File: src/rtl/spi_master_if.sv
// spi_master_if -- host bus seen by the SPI master.
//   addr     : register select (bus A1..A0)
//   _sel     : active-low register select from the address decode
//   rw       : 1 = read, 0 = write
//   dataIn   : bus write data
//   dataOut  : register read data, combinational on addr
// The master modport is the CPU/bus side; the slave modport is the SPI block.
interface spi_master_if;
    logic [1:0] addr;
    logic       _sel;
    logic       rw;
    logic [7:0] dataIn;
    logic [7:0] dataOut;

    modport master (output addr, output _sel, output rw, output dataIn, input dataOut);
    modport slave  (input addr, input _sel, input rw, input dataIn, output dataOut);
endinterface

File: src/rtl/spi_master.sv
// spi_master -- byte-wide mode-0 SPI master behind a small 4-register bus window.
// Ports:
//   fclk      : sole clock
//   _reset    : asynchronous active-low reset
//   bus       : spi_master_if.slave (addr, _sel, rw, dataIn, dataOut)
//   spi_clk   : SCK, idles low, MISO sampled on its rising edge
//   spi_mosi  : serial out, MSB first, holds its last value while idle
//   spi_miso  : serial in
//   spi_cs    : chip select, driven straight from CTRL bit 0
//   busy      : high while a byte is shifting
// Register map: 0 DATA, 1 CTRL/STATUS {busy, overrun, 5'b0, cs}, 2 DIV, 3 reads 0x00.
// Build option: define SPI_DIVIDER_EN to make DIV a writable half-period count;
// otherwise SCK runs at fclk/2 and address 2 reads as zero.
module spi_master (
    input  logic        fclk,
    input  logic        _reset,
    spi_master_if.slave bus,
    output logic        spi_clk,
    output logic        spi_mosi,
    input  logic        spi_miso,
    output logic        spi_cs,
    output logic        busy
);
    typedef enum logic [1:0] {ST_IDLE = 2'd0, ST_LOW = 2'd1, ST_HIGH = 2'd2} state_t;

    state_t     state_q, state_d;
    logic       sel_s1_q, sel_s1_d, sel_s2_q, sel_s2_d;
    logic       wr_pend_q, wr_pend_d;
    logic [1:0] cap_addr_q, cap_addr_d;
    logic [7:0] cap_data_q, cap_data_d;
    logic [2:0] bit_cnt_q, bit_cnt_d;
    logic [7:0] div_cnt_q, div_cnt_d;
    logic [7:0] h_q, h_d;
    logic [7:0] tx_q, tx_d;
    logic [7:0] rx_q, rx_d;
    logic [7:0] rd_data_q, rd_data_d;
    logic       sck_q, sck_d;
    logic       mosi_q, mosi_d;
    logic       cs_q, cs_d;
    logic       busy_q, busy_d;
    logic       ovr_q, ovr_d;
    logic       sel_rise_s, commit_s, start_s;
    logic [7:0] div_rd_s;
    logic [7:0] rd_s;

`ifdef SPI_DIVIDER_EN
    logic [7:0] div_q, div_d;
    assign div_rd_s = div_q;
`else
    assign div_rd_s = 8'h00;
`endif

    // Bus write capture/commit, register writes and the shift FSM next state.
    always_comb begin
        sel_s1_d   = bus._sel;
        sel_s2_d   = sel_s1_q;
        cap_addr_d = cap_addr_q;
        cap_data_d = cap_data_q;
        wr_pend_d  = wr_pend_q;
        state_d    = state_q;
        bit_cnt_d  = bit_cnt_q;
        div_cnt_d  = div_cnt_q;
        h_d        = h_q;
        tx_d       = tx_q;
        rx_d       = rx_q;
        rd_data_d  = rd_data_q;
        sck_d      = sck_q;
        mosi_d     = mosi_q;
        cs_d       = cs_q;
        busy_d     = busy_q;
        ovr_d      = ovr_q;
        start_s    = 1'b0;
`ifdef SPI_DIVIDER_EN
        div_d      = div_q;
`endif

        // Synchronised _sel going high closes the access; the commit below
        // uses the values captured on earlier edges of the low period.
        sel_rise_s = sel_s1_q && !sel_s2_q;
        commit_s   = sel_rise_s && wr_pend_q;

        if (!sel_s2_q && !bus.rw) begin
            cap_addr_d = bus.addr;
            cap_data_d = bus.dataIn;
        end else begin
            cap_addr_d = cap_addr_q;
        end

        if (sel_rise_s) begin
            wr_pend_d = 1'b0;
        end else if (!sel_s2_q && !bus.rw) begin
            wr_pend_d = 1'b1;
        end else begin
            wr_pend_d = wr_pend_q;
        end

        if (commit_s) begin
            case (cap_addr_q)
                2'd0: begin
                    if (state_q == ST_IDLE) begin
                        start_s = 1'b1;
                    end else begin
                        ovr_d = 1'b1;
                    end
                end
                2'd1: begin
                    cs_d = cap_data_q[0];
                    if (cap_data_q[6]) begin
                        ovr_d = 1'b0;
                    end else begin
                        ovr_d = ovr_q;
                    end
                end
                2'd2: begin
`ifdef SPI_DIVIDER_EN
                    div_d = cap_data_q;
`endif
                end
                default: begin
                    start_s = 1'b0;
                end
            endcase
        end else begin
            start_s = 1'b0;
        end

        case (state_q)
            ST_IDLE: begin
                if (start_s) begin
                    state_d   = ST_LOW;
                    tx_d      = cap_data_q;
                    mosi_d    = cap_data_q[7];
                    bit_cnt_d = 3'd0;
                    div_cnt_d = 8'd0;
                    sck_d     = 1'b0;
                    busy_d    = 1'b1;
                    h_d       = div_rd_s;    // DIV is latched once per byte
                end else begin
                    state_d = ST_IDLE;
                end
            end
            ST_LOW: begin
                if (div_cnt_q == h_q) begin
                    sck_d     = 1'b1;
                    rx_d      = {rx_q[6:0], spi_miso};
                    div_cnt_d = 8'd0;
                    state_d   = ST_HIGH;
                end else begin
                    div_cnt_d = div_cnt_q + 8'd1;
                end
            end
            ST_HIGH: begin
                if (div_cnt_q == h_q) begin
                    sck_d     = 1'b0;
                    div_cnt_d = 8'd0;
                    if (bit_cnt_q == 3'd7) begin
                        rd_data_d = rx_q;
                        busy_d    = 1'b0;
                        state_d   = ST_IDLE;
                    end else begin
                        bit_cnt_d = bit_cnt_q + 3'd1;
                        tx_d      = {tx_q[6:0], 1'b0};
                        mosi_d    = tx_q[6];
                        state_d   = ST_LOW;
                    end
                end else begin
                    div_cnt_d = div_cnt_q + 8'd1;
                end
            end
            default: begin
                state_d = ST_IDLE;
                busy_d  = 1'b0;
            end
        endcase
    end

    // State and register update; reset also aborts any byte in flight.
    always_ff @(posedge fclk or negedge _reset) begin
        if (!_reset) begin
            state_q    <= ST_IDLE;
            sel_s1_q   <= 1'b1;
            sel_s2_q   <= 1'b1;
            wr_pend_q  <= 1'b0;
            cap_addr_q <= 2'd0;
            cap_data_q <= 8'h00;
            bit_cnt_q  <= 3'd0;
            div_cnt_q  <= 8'd0;
            h_q        <= 8'd0;
            tx_q       <= 8'h00;
            rx_q       <= 8'h00;
            rd_data_q  <= 8'hFF;
            sck_q      <= 1'b0;
            mosi_q     <= 1'b1;
            cs_q       <= 1'b1;
            busy_q     <= 1'b0;
            ovr_q      <= 1'b0;
`ifdef SPI_DIVIDER_EN
            div_q      <= 8'h09;
`endif
        end else begin
            state_q    <= state_d;
            sel_s1_q   <= sel_s1_d;
            sel_s2_q   <= sel_s2_d;
            wr_pend_q  <= wr_pend_d;
            cap_addr_q <= cap_addr_d;
            cap_data_q <= cap_data_d;
            bit_cnt_q  <= bit_cnt_d;
            div_cnt_q  <= div_cnt_d;
            h_q        <= h_d;
            tx_q       <= tx_d;
            rx_q       <= rx_d;
            rd_data_q  <= rd_data_d;
            sck_q      <= sck_d;
            mosi_q     <= mosi_d;
            cs_q       <= cs_d;
            busy_q     <= busy_d;
            ovr_q      <= ovr_d;
`ifdef SPI_DIVIDER_EN
            div_q      <= div_d;
`endif
        end
    end

    // Register read mux; the bus drives this only while selected.
    always_comb begin
        rd_s = 8'h00;
        case (bus.addr)
            2'd0:    rd_s = rd_data_q;
            2'd1:    rd_s = {busy_q, ovr_q, 5'b00000, cs_q};
            2'd2:    rd_s = div_rd_s;
            default: rd_s = 8'h00;
        endcase
    end

    assign bus.dataOut = rd_s;
    assign spi_clk     = sck_q;
    assign spi_mosi    = mosi_q;
    assign spi_cs      = cs_q;
    assign busy        = busy_q;
endmodule

File: src/flat_wrapper.sv
// flat-port wrapper written by rule: the top's interface ports become plain ports
module spi_master_flat 
  (fclk, _reset, spi_clk, spi_mosi, spi_miso, spi_cs, busy, bus_addr, bus__sel, bus_rw, bus_dataIn, bus_dataOut);
  spi_master_if bus_i ();
  input  logic fclk;
  input  logic _reset;
  output logic spi_clk;
  output logic spi_mosi;
  input  logic spi_miso;
  output logic spi_cs;
  output logic busy;
  input wire logic [$bits(bus_i.addr)-1:0] bus_addr;
  input wire logic [$bits(bus_i._sel)-1:0] bus__sel;
  input wire logic [$bits(bus_i.rw)-1:0] bus_rw;
  input wire logic [$bits(bus_i.dataIn)-1:0] bus_dataIn;
  output wire logic [$bits(bus_i.dataOut)-1:0] bus_dataOut;
  assign bus_i.addr = bus_addr;
  assign bus_i._sel = bus__sel;
  assign bus_i.rw = bus_rw;
  assign bus_i.dataIn = bus_dataIn;
  assign bus_dataOut = bus_i.dataOut;
  spi_master u_core (.fclk(fclk), ._reset(_reset), .bus(bus_i), .spi_clk(spi_clk), .spi_mosi(spi_mosi), .spi_miso(spi_miso), .spi_cs(spi_cs), .busy(busy));
endmodule
File: config.mk
export PLATFORM = asap7
export DESIGN_NAME = spi_master_flat
export DESIGN_NICKNAME = d
export VERILOG_FILES = /design/src/rtl/spi_master_if.sv /design/src/rtl/spi_master.sv /design/src/flat_wrapper.sv
export SDC_FILE = /design/constraint.sdc
export NUM_CORES = 1
export LEC_CHECK = 0
export BUFFER_PORTS_ARGS = -buffer_cell BUFx4_ASAP7_75t_R
export CAP_MARGIN = 20
export CORE_MARGIN = 1
export CORE_UTILIZATION = 45
export CORNER = TC
export CTS_CLUSTER_DIAMETER = 20
export CTS_CLUSTER_SIZE = 10
export DETAILED_ROUTE_END_ITERATION = 8
export SLEW_MARGIN = 0
export SYNTH_ARGS = -nofsm -noshare
export SYNTH_HDL_FRONTEND = slang
export SYNTH_SLANG_ARGS = --single-unit
File: constraint.sdc
# times in ps, capacitances in fF
create_clock -name fclk -period 585 [get_ports fclk]
set_input_delay 58.5 -clock fclk [delete_from_list [all_inputs] [get_ports fclk]]
set_output_delay 58.5 -clock fclk [all_outputs]
set_load 2 [all_outputs]
[Yosys cells after proc, flatten, opt, wreduce, memory -nomap -nowiden]
Index checks and enable logic that the tools add are counted.
Word-level totals
  flip-flop bits (word level): 54
  bits of input ports: 15
  output and inout bits: 12
  word-level logic and storage cells: 92
Cells by class
  $add $sub $neg: 2
  equality and inequality tests: 12
  mux-type cells: 37
  bitwise gates (word level): 1
  reductions and logical operators: 24
Operators with widths (count)
  $pmux W8 S2: 2
  $mux W7: 3
  $mux W1: 18
  $mux W8: 2
  $reduce_and A4 Y1: 4
  $pmux W7 S2: 1
  $ne A2 B1 Y1 const B: 5
  $mux W3: 3
  $add A8 B1 Y8 const B: 1
  $logic_not A8 Y1: 1
  $reduce_and A2 Y1: 4
  $reduce_bool A2 Y1: 4
  $eq A2 B1 Y1 const B: 3
  $logic_not A2 Y1: 3
  $pmux W1 S3: 2
  $pmux W2 S3: 1
  $pmux W3 S2: 1
  $mux W2: 2
  $ne A2 B2 Y1 const B: 2
  $pmux W1 S2: 2
  $add A3 B1 Y3 const B: 1
  $eq A3 B3 Y1 const B: 1
  $logic_and A1 B1 Y1: 3
  $reduce_and A3 Y1: 1
  other kinds (5): 6

[Logic depth before layout (Yosys ltp)]
Gate-level depths: netlist of run 1.
  depth after elaboration: 6
  gate-level depth with buffers: 7
  depth with buffers taken out: 4

[Least setup slack after synthesis of run 1]
OpenSTA, ideal clock, no wires.
  kind: flip-flop to flip-flop
  start: register u_core.div_cnt_q[4]
  end: register u_core.bit_cnt_q[0]
  library setup time: 18.9 ps
  data arrival time: 231.9 ps
  data required time: 566.1 ps
  slack: 334.2 ps
  stages on the path, launching flop included: 6
  path buffers: 1
  period minus slack after synthesis: 250.8 ps
  cell sequence: DFFASRHQNx1 > AND4x2 > AND5x2 > BUFx6f > AND2x2 > AO21x2
On the way
  word-level cells in the longest chain between the ends: 3
RTL lines
  from (decl): RTL line spi_master.sv:32  | logic [7:0] div_cnt_q, div_cnt_d;
  from (signal assigned): RTL line spi_master.sv:208  | div_cnt_q <= div_cnt_d;
  $logic_not A8 Y1
  $ne A2 B1 Y1 (no line)
  $reduce_and A4 Y1 (no line)
  to (signal assigned): RTL line spi_master.sv:207  | bit_cnt_q <= bit_cnt_d;
  to (decl): RTL line spi_master.sv:31  | logic [2:0] bit_cnt_q, bit_cnt_d;
No other way between the ends.
A chain may end at the register's enable or synchronous reset.

[Worst setup path after layout of run 1]
  start: register u_core.state_q[0]
  end: register u_core.tx_q[1]
On the way
  word-level cells in the longest chain between the ends: 6
  elaborated cells between the ends (all ways): 11
  classes of those cells: 4 x eq/ne; 4 x mux; 3 x reduce/logical
RTL lines
  from (decl): RTL line spi_master.sv:26  | state_t state_q, state_d;
  from (signal assigned): RTL line spi_master.sv:201  | state_q <= state_d;
  $logic_not A2 Y1: RTL line spi_master.sv:100, spi_master.sv:127
  $mux W1: RTL line spi_master.sv:100  | if (state_q == ST_IDLE) begin
  $mux W1: RTL line spi_master.sv:98  | case (cap_addr_q)
  $mux W1: RTL line spi_master.sv:97  | if (commit_s) begin
  $ne A2 B1 Y1 (no line)
  $reduce_and A4 Y1 (no line)
  to (signal assigned): RTL line spi_master.sv:210  | tx_q <= tx_d;
  to (decl): RTL line spi_master.sv:34  | logic [7:0] tx_q, tx_d;
Parallel ways exist; a longest one is shown, timed or not.

==> flow_summary_export.csv, run 1 <==
group,metric,value,unit
synth,postSynthAreaPerCell,0.152,um^2
sta,worst_pin_slew,144,ps
routing,drcViolationCount,0,
synth,synth.top_cell.area_share,50.4,%
worst_setup_path,rr_endpoint,"u_core.tx_q[1]",
worst_setup_path,crit_fanout,26,
power_and_ir_drop,intPower,197,uW
routing,wirelength,626,um
routing,firstDrtPassIters,3,
worst_setup_path,cp-end-kind,"register",
sta,fmax,2.72,GHz
flow_run,maxCapViolCount,0,
worst_setup_path,crit_required,624,ps
die,ios,27,
synth,postSynthCellCount,268,
outcome,run_status,"complete, no violations",
clock_tree,cts_buffer_depth,2,
routing,num_vias,2496,
routing,wl_m4,40,um
synth,ys_warn_count,1,
clock_tree,cts-resized-gates,0,
sta,max_slew_margin,54.9,%
synth,syn_area,40.6,um^2
cells_and_area,diodes,0,
clock_tree,htree_levels,2,
cells_and_area,fin_nets,356,
power_and_ir_drop,p_leak,31.8,nW
power_and_ir_drop,power_density,6730,mW/mm^2
synth,ys.flop_type,"DFFASRHQNx1",
sta,holdWs,14.7,ps
worst_setup_path,cp_slowest_cell,"DFFASRHQNx1",
sta,finalMaxSlewViolations,0,
grt,grt_pass1_vias,2315,
sta,rsz0062_at_grt,"false",
synth,ys_top_cells_by_count,"DFFASRHQNx1 (54), INVx1 (31), AO21x1 (25), NOR2x1 (18), NAND2x1 (17)",
clock_tree,cts_hold_buf,1,
sta,setup_viol,0,
clock_tree,cts_buffers,5,
worst_setup_path,startpoint_type,"register",
grt,grt-ovfl-total,0,
grt,grt_max_degree,55,
worst_setup_path,reg2regPathDepth,4,
die,core_area,86.8,um^2
placement,numPortBuffers,26,
worst_setup_path,crit_chain,"AND3x1 -> AND5x2 -> NOR2x2 -> OAI21x1",
worst_setup_path,r2r_slack,218,ps
clock_tree,clock_latency,60,ps
die,initial_core_util,46.8,%
routing,wl_per_cell,1.53,um
sta,min_period_over_period,62.7,%
die,die_area,132,um^2
routing,wl_m3,315,um
die,fp.dieH,11.5,um
cells_and_area,drive_gt1_share,24.0,%
synth,synth-seq-cells,54,
synth,yosysUniqueCellTypes,34,
cells_and_area,area_growth,15.6,%
power_and_ir_drop,clock_power_share,17.1,%
placement,hpwl,443,um
power_and_ir_drop,pwr-share-seq,48.9,%
power_and_ir_drop,swShare,37.6,%
routing,detail_route.wirelength.m2,253,um
worst_setup_path,crit_end,"u_core.tx_q[1]",
routing,dr.first_iter.drc_count,69,
sta,finClkSkew,7.44,ps
hold_path,hold_path.class,"in2reg",
power_and_ir_drop,pwr-share-comb,33.9,%
worst_setup_path,cp_slowest_stage_delay,125,ps
synth,synth_area_leader_cell,"DFFASRHQNx1",
clock_tree,cts_tree,"built",
placement,place_congestion,0.520,
grt,grt_pass1_wl,1070,um
cells_and_area,final_util,54.1,%
sta,finalHoldViolations,0,
worst_setup_path,cp.arrival,406,ps
synth,ys_async_sr_fraction,100,%
routing,ant_nets,0,
clock_tree,cts_root_buf,"BUFx2",
worst_setup_path,cp-startpoint,"u_core.state_q[0]",
clock_tree,postCtsSetupRepairBufs,0,
synth,yosysSeqAreaShare,50.4,%
synth,yosysMostFrequentCell,"DFFASRHQNx1",
sta,timing.final.crit_period,367,ps
grt,track_usage,6.09,%
die,rows,34,
power_and_ir_drop,p_sw,119,uW
clock_tree,cts.clk_slew.worst_paths,51,ps
synth,yosys-top-cells-area,"DFFASRHQNx1 (50%), AO21x1 (5.4%), OAI21x1 (4.0%)",
worst_setup_path,crit_type,"reg2reg",
routing,drt-vias-per-instance,6.09,
clock_tree,cts_sinks,54,
power_and_ir_drop,irDropWorstVdd,1570,uV
worst_setup_path,worstReg2RegStart,"u_core.state_q[0]",
sta,tns,0,ps
die,die_w,11.5,um
logic make-up (layout without fill, tap and decap cells):
family / count (synthesis) / count (layout) / synth area share (%)
buf+inv: 46 / 67 / 7.04
simple gates: 90 / 90 / 21.8
xor+xnor: 5 / 5 / 1.97
compound gates: 72 / 72 / 18.7
flops: 54 / 54 / 50.4
other cells: 1 / 54 / 0.108
registers in the layout (all words and copies together), names as in the netlist:
register,count
u_core.cap_data_q,8
u_core.div_cnt_q,8
u_core.rd_data_q,8
u_core.rx_q,8
u_core.tx_q,7
u_core.bit_cnt_q,3
u_core.cap_addr_q,2
u_core.state_q,2
u_core.busy,1
u_core.ovr_q,1
u_core.sel_s1_q,1
u_core.sel_s2_q,1
u_core.spi_clk,1
u_core.spi_cs,1
u_core.spi_mosi,1
u_core.wr_pend_q,1
metal layers:
metal  track usage, %  up-vias  part of all wire, %
M7                  0        -                    0
M6                  0        0                    0
M5               1.82        0                  2.7
M4               1.82       17                  6.4
M3               12.2       83                   50
M2               14.1     1409                   40
M1                  -      987                    -
how the worst min path moves through the flow:
stage	start	endpoint	slack [ps]	depth (start not counted)
2_1_floorplan	_reset	u_core.rd_data_q[0]	32	0
3_3_place_gp	u_core.rx_q[7]	u_core.rx_q[7]	61	1
3_5_place_dp	u_core.rx_q[7]	u_core.rx_q[7]	60	1
4_1_cts	bus__sel	u_core.sel_s1_q	13	2
5_1_grt	bus__sel	u_core.sel_s1_q	9	2
6_report	bus__sel	u_core.sel_s1_q	15	2
layout make-up:
class                      count  area (um^2)
fill                         495         39.8
sequential                    54         20.5
multi-input combinational    167         17.2
timing repair buffer          27         2.73
tie                           54         2.36
tap                           68         1.98
inverter                      32         1.41
clock buffer                   6        0.569
clock inverter                 2        0.190
cells in the final DEF (no fill, tap or decap), drive strengths merged, types with 10 or more instances in the layout:
master and count:
OR3 10, NAND2 17, OA21 13, AO21 27, TIEHI 54, OAI21 14
INV 34, NOR2 19, AND3 14, BUF 33, AND2 11, DFFASRHQN 54
critical path: cells and delay by family (launching register included):
kind             cells  cell delay [ps]
flip-flops           1              125
AO/OA/AOI/OAI        1               23
AND/OR/NAND/NOR      3              192
power by group through the flow:
stage | clock, mW | sequential (mW) | combinational (mW)
finish | 0.0541 | 0.155 | 0.107
global route | 0.0588 | 0.157 | 0.113
CTS | 0.0556 | 0.155 | 0.108
detailed placement | 0 | 0.159 | 0.107
global placement | 0 | 0.158 | 0.107
floorplan | 0 | 0.150 | 0.0987
through the flow:
step / std cells / area (um^2) / setup slack (ps) / total power [mW]
CTS: 410 / 46.9 / 220 / 0.319
finish: 410 / 46.9 / 218 / 0.316
floorplan: 321 / 42.9 / 334 / 0.249
global route: 410 / 46.9 / 208 / 0.329
detailed placement: 401 / 46.1 / 228 / 0.266
global placement: 401 / 46.1 / 233 / 0.265
(Power assumes the default switching activity.)
==> inputs of run 2 (changes only) <==
Settings changed: ABC_AREA from default to 1.
Clock period 585 ps to 360 ps, I/O delays scaled along.
==> run 2 against run 1 <==
  * Synthesized cell count up 16%
  * Sequential cell count unchanged
  * Combinational power rose to 2.6 times the previous value
  * Largest power group is now combinational logic
  * Routed wire length up 18%
  * Cell count up 17%
  * Die area up 11%
==> flow_summary_export.csv, run 2 <==
group,metric,value,unit
outcome,run_status,"complete, no violations",
sta,tns,0,ps
synth,yosysSeqAreaShare,44.6,%
power_and_ir_drop,clock_power_share,15.4,%
sta,fmax,3.19,GHz
synth,synth-seq-cells,54,
clock_tree,cts_buffer_depth,2,
power_and_ir_drop,p_sw,278,uW
grt,grt_pass1_wl,1280,um
synth,yosys-top-cells-area,"DFFASRHQNx1 (45%), OAI21x1 (14%), NAND2x1 (5.5%)",
routing,drt-vias-per-instance,5.86,
sta,finalMaxSlewViolations,0,
grt,grt-ovfl-total,0,
cells_and_area,area_growth,18.4,%
synth,ys_top_cells_by_count,"OAI21x1 (56), DFFASRHQNx1 (54), INVx1 (37), NAND2x1 (29), NOR2x1 (29)",
clock_tree,cts.clk_slew.worst_paths,54,ps
cells_and_area,fin_nets,421,
cells_and_area,final_common_cell,"OAI21x1",
worst_setup_path,cp-end-kind,"register",
sta,max_slew_margin,55.2,%
clock_tree,clock_latency,62,ps
worst_setup_path,crit_fanout,10,
clock_tree,postCtsSetupRepairBufs,0,
cells_and_area,diodes,0,
placement,numPortBuffers,26,
worst_setup_path,crit_type,"reg2reg",
synth,yosysMostFrequentCell,"OAI21x1",
placement,hpwl,543,um
clock_tree,cts_tree,"built",
cells_and_area,drive_gt1_share,22.1,%
cells_and_area,seq_area,20.5,um^2
routing,wl_per_cell,1.54,um
power_and_ir_drop,pwr-share-seq,37.7,%
clock_tree,cts_buffers,5,
sta,finClkSkew,7.73,ps
worst_setup_path,crit_required,403,ps
die,core_area,100,um^2
flow_run,maxCapViolCount,0,
sta,finalHoldViolations,0,
sta,timing.final.crit_period,313,ps
power_and_ir_drop,p_leak,36.9,nW
worst_setup_path,startpoint_type,"register",
die,ios,27,
synth,synth_area_leader_cell,"DFFASRHQNx1",
routing,wirelength,739,um
synth,ys_async_sr_fraction,100,%
synth,postSynthCellCount,311,
cells_and_area,final.fill_count,550,
synth,ys_warn_count,1,
die,die_area,146,um^2
power_and_ir_drop,p_total,594,uW
die,rows,37,
routing,ant_nets,0,
routing,drcViolationCount,0,
power_and_ir_drop,swShare,46.7,%
worst_setup_path,reg2regPathDepth,7,
synth,synth.top_cell.area_share,44.6,%
grt,track_usage,6.59,%
clock_tree,cts_sinks,54,
synth,syn_area,45.9,um^2
die,die_w,12.1,um
routing,dr.first_iter.drc_count,43,
power_and_ir_drop,irDropWorstVdd,3470,uV
power_and_ir_drop,power_density,10900,mW/mm^2
sta,worst_pin_slew,143,ps
grt,grt_pass1_vias,2720,
synth,yosysUniqueCellTypes,27,
synth,postSynthAreaPerCell,0.147,um^2
hold_path,hold_path.class,"in2async",
placement,place_congestion,0.519,
clock_tree,cts_root_buf,"BUFx2",
routing,firstDrtPassIters,3,
sta,min_period_over_period,87.0,%
sta,rsz0062_at_grt,"false",
sta,setup_viol,0,
synth,ys.flop_type,"DFFASRHQNx1",
power_and_ir_drop,intPower,316,uW
clock_tree,htree_levels,2,
worst_setup_path,cp.arrival,356,ps
cells_and_area,final_cell_mix,"OAI21x1 (56), DFFASRHQNx1 (54), TIEHIx1 (54)",
power_and_ir_drop,pwr-share-comb,46.9,%
cells_and_area,multi_input_area,22.2,um^2
sta,holdWs,4.08,ps
die,fp.dieH,12.1,um
die,initial_core_util,45.7,%
grt,grt_max_degree,55,
routing,num_vias,2820,
## run 2: changes by cell type in the layout (fill, tap and decap cells not counted), moves of 5 or more
cell,change
NAND3x1,+11
BUFx3,+7
NOR2x1,+11
OR2x2,-5
NAND2x2,+15
BUFx2,+13
OA21x2,-13
INVx1,+6
OAI21x1,+42
OR3x1,-8
NAND2x1,+12
AND3x1,-11
## run 2: through the flow
stage                     cells  util, %  instance area (um^2)  worst slack [ps]
after floorplan             364        -                  48.2              92.4
after global placement      459     52.1                  52.3              60.1
after detailed placement    459     52.1                  52.3              54.7
after CTS                   481     54.1                  54.3              45.3
after global routing        481     54.1                  54.3              28.3
final                       481     54.1                  54.3              46.9
## run 2: power by group through the flow
stage	Combinational [mW]	Clock (mW)	Sequential (mW)
after floorplan	0.256	0	0.220
after global placement	0.277	0	0.229
after detailed placement	0.278	0	0.230
after CTS	0.282	0.0950	0.225
after global routing	0.296	0.0987	0.228
final	0.278	0.0916	0.224
## run 2: worst paths after layout
kind | from | endpoint | slack, ps
max | u_core.state_q[1] | u_core.tx_q[4] | 47
min | _reset | u_core.rx_q[0] | 4
max reg2reg | u_core.state_q[1] | u_core.tx_q[4] | 47
min reg2reg | u_core.rx_q[7] | u_core.rd_data_q[7] | 53
max in group asynchronous | _reset | u_core.spi_mosi | 273
min in group fclk | bus__sel | u_core.sel_s1_q | 7
## run 2: critical path, cell delays in order (launching register included)
cell	delay, ps
DFFASRHQNx1	82
INVx2	32
NAND2x2	24
INVx2	21
NOR2x1	25
AOI21x1	68
OAI21x1	27
NAND2x2	14
## run 2: per-layer routing
layer	wire (um)	global-route usage (%)	vias up
M7	0	0	-
M6	0	0	0
M5	20	1.90	0
M4	33	1.54	22
M3	384	13.6	80
M2	300	15.2	1582
M1	-	-	1136
## run 2: kinds of logic (layout without fill, tap and decap cells)
group | Yosys count | in the layout | synth area share, %
AOI/OAI and AO/OA | 94 | 94 | 22.5
xor gates and xnor gates | 2 | 2 | 0.700
buffers and inverters | 52 | 95 | 6.90
DFF | 54 | 54 | 44.6
other | 1 | 54 | 0.0954
and+or+nand+nor | 108 | 108 | 25.2
## run 2: final cells by class
cell class	count	area share, %
Inverter	40	3.36
Timing Repair Buffer	47	7.90
Clock inverter	2	0.806
Sequential cell	54	37.7
Tap cell	74	3.98
Tie cell	54	4.35
Multi-Input combinational cell	204	40.9
Clock buffer	6	1.05
## run 2: repair_timing
item / in CTS / in global routing
resized for setup: 0 / 0
hold buffers: 14 / 0
endpoints found under the hold margin: 44 / 0
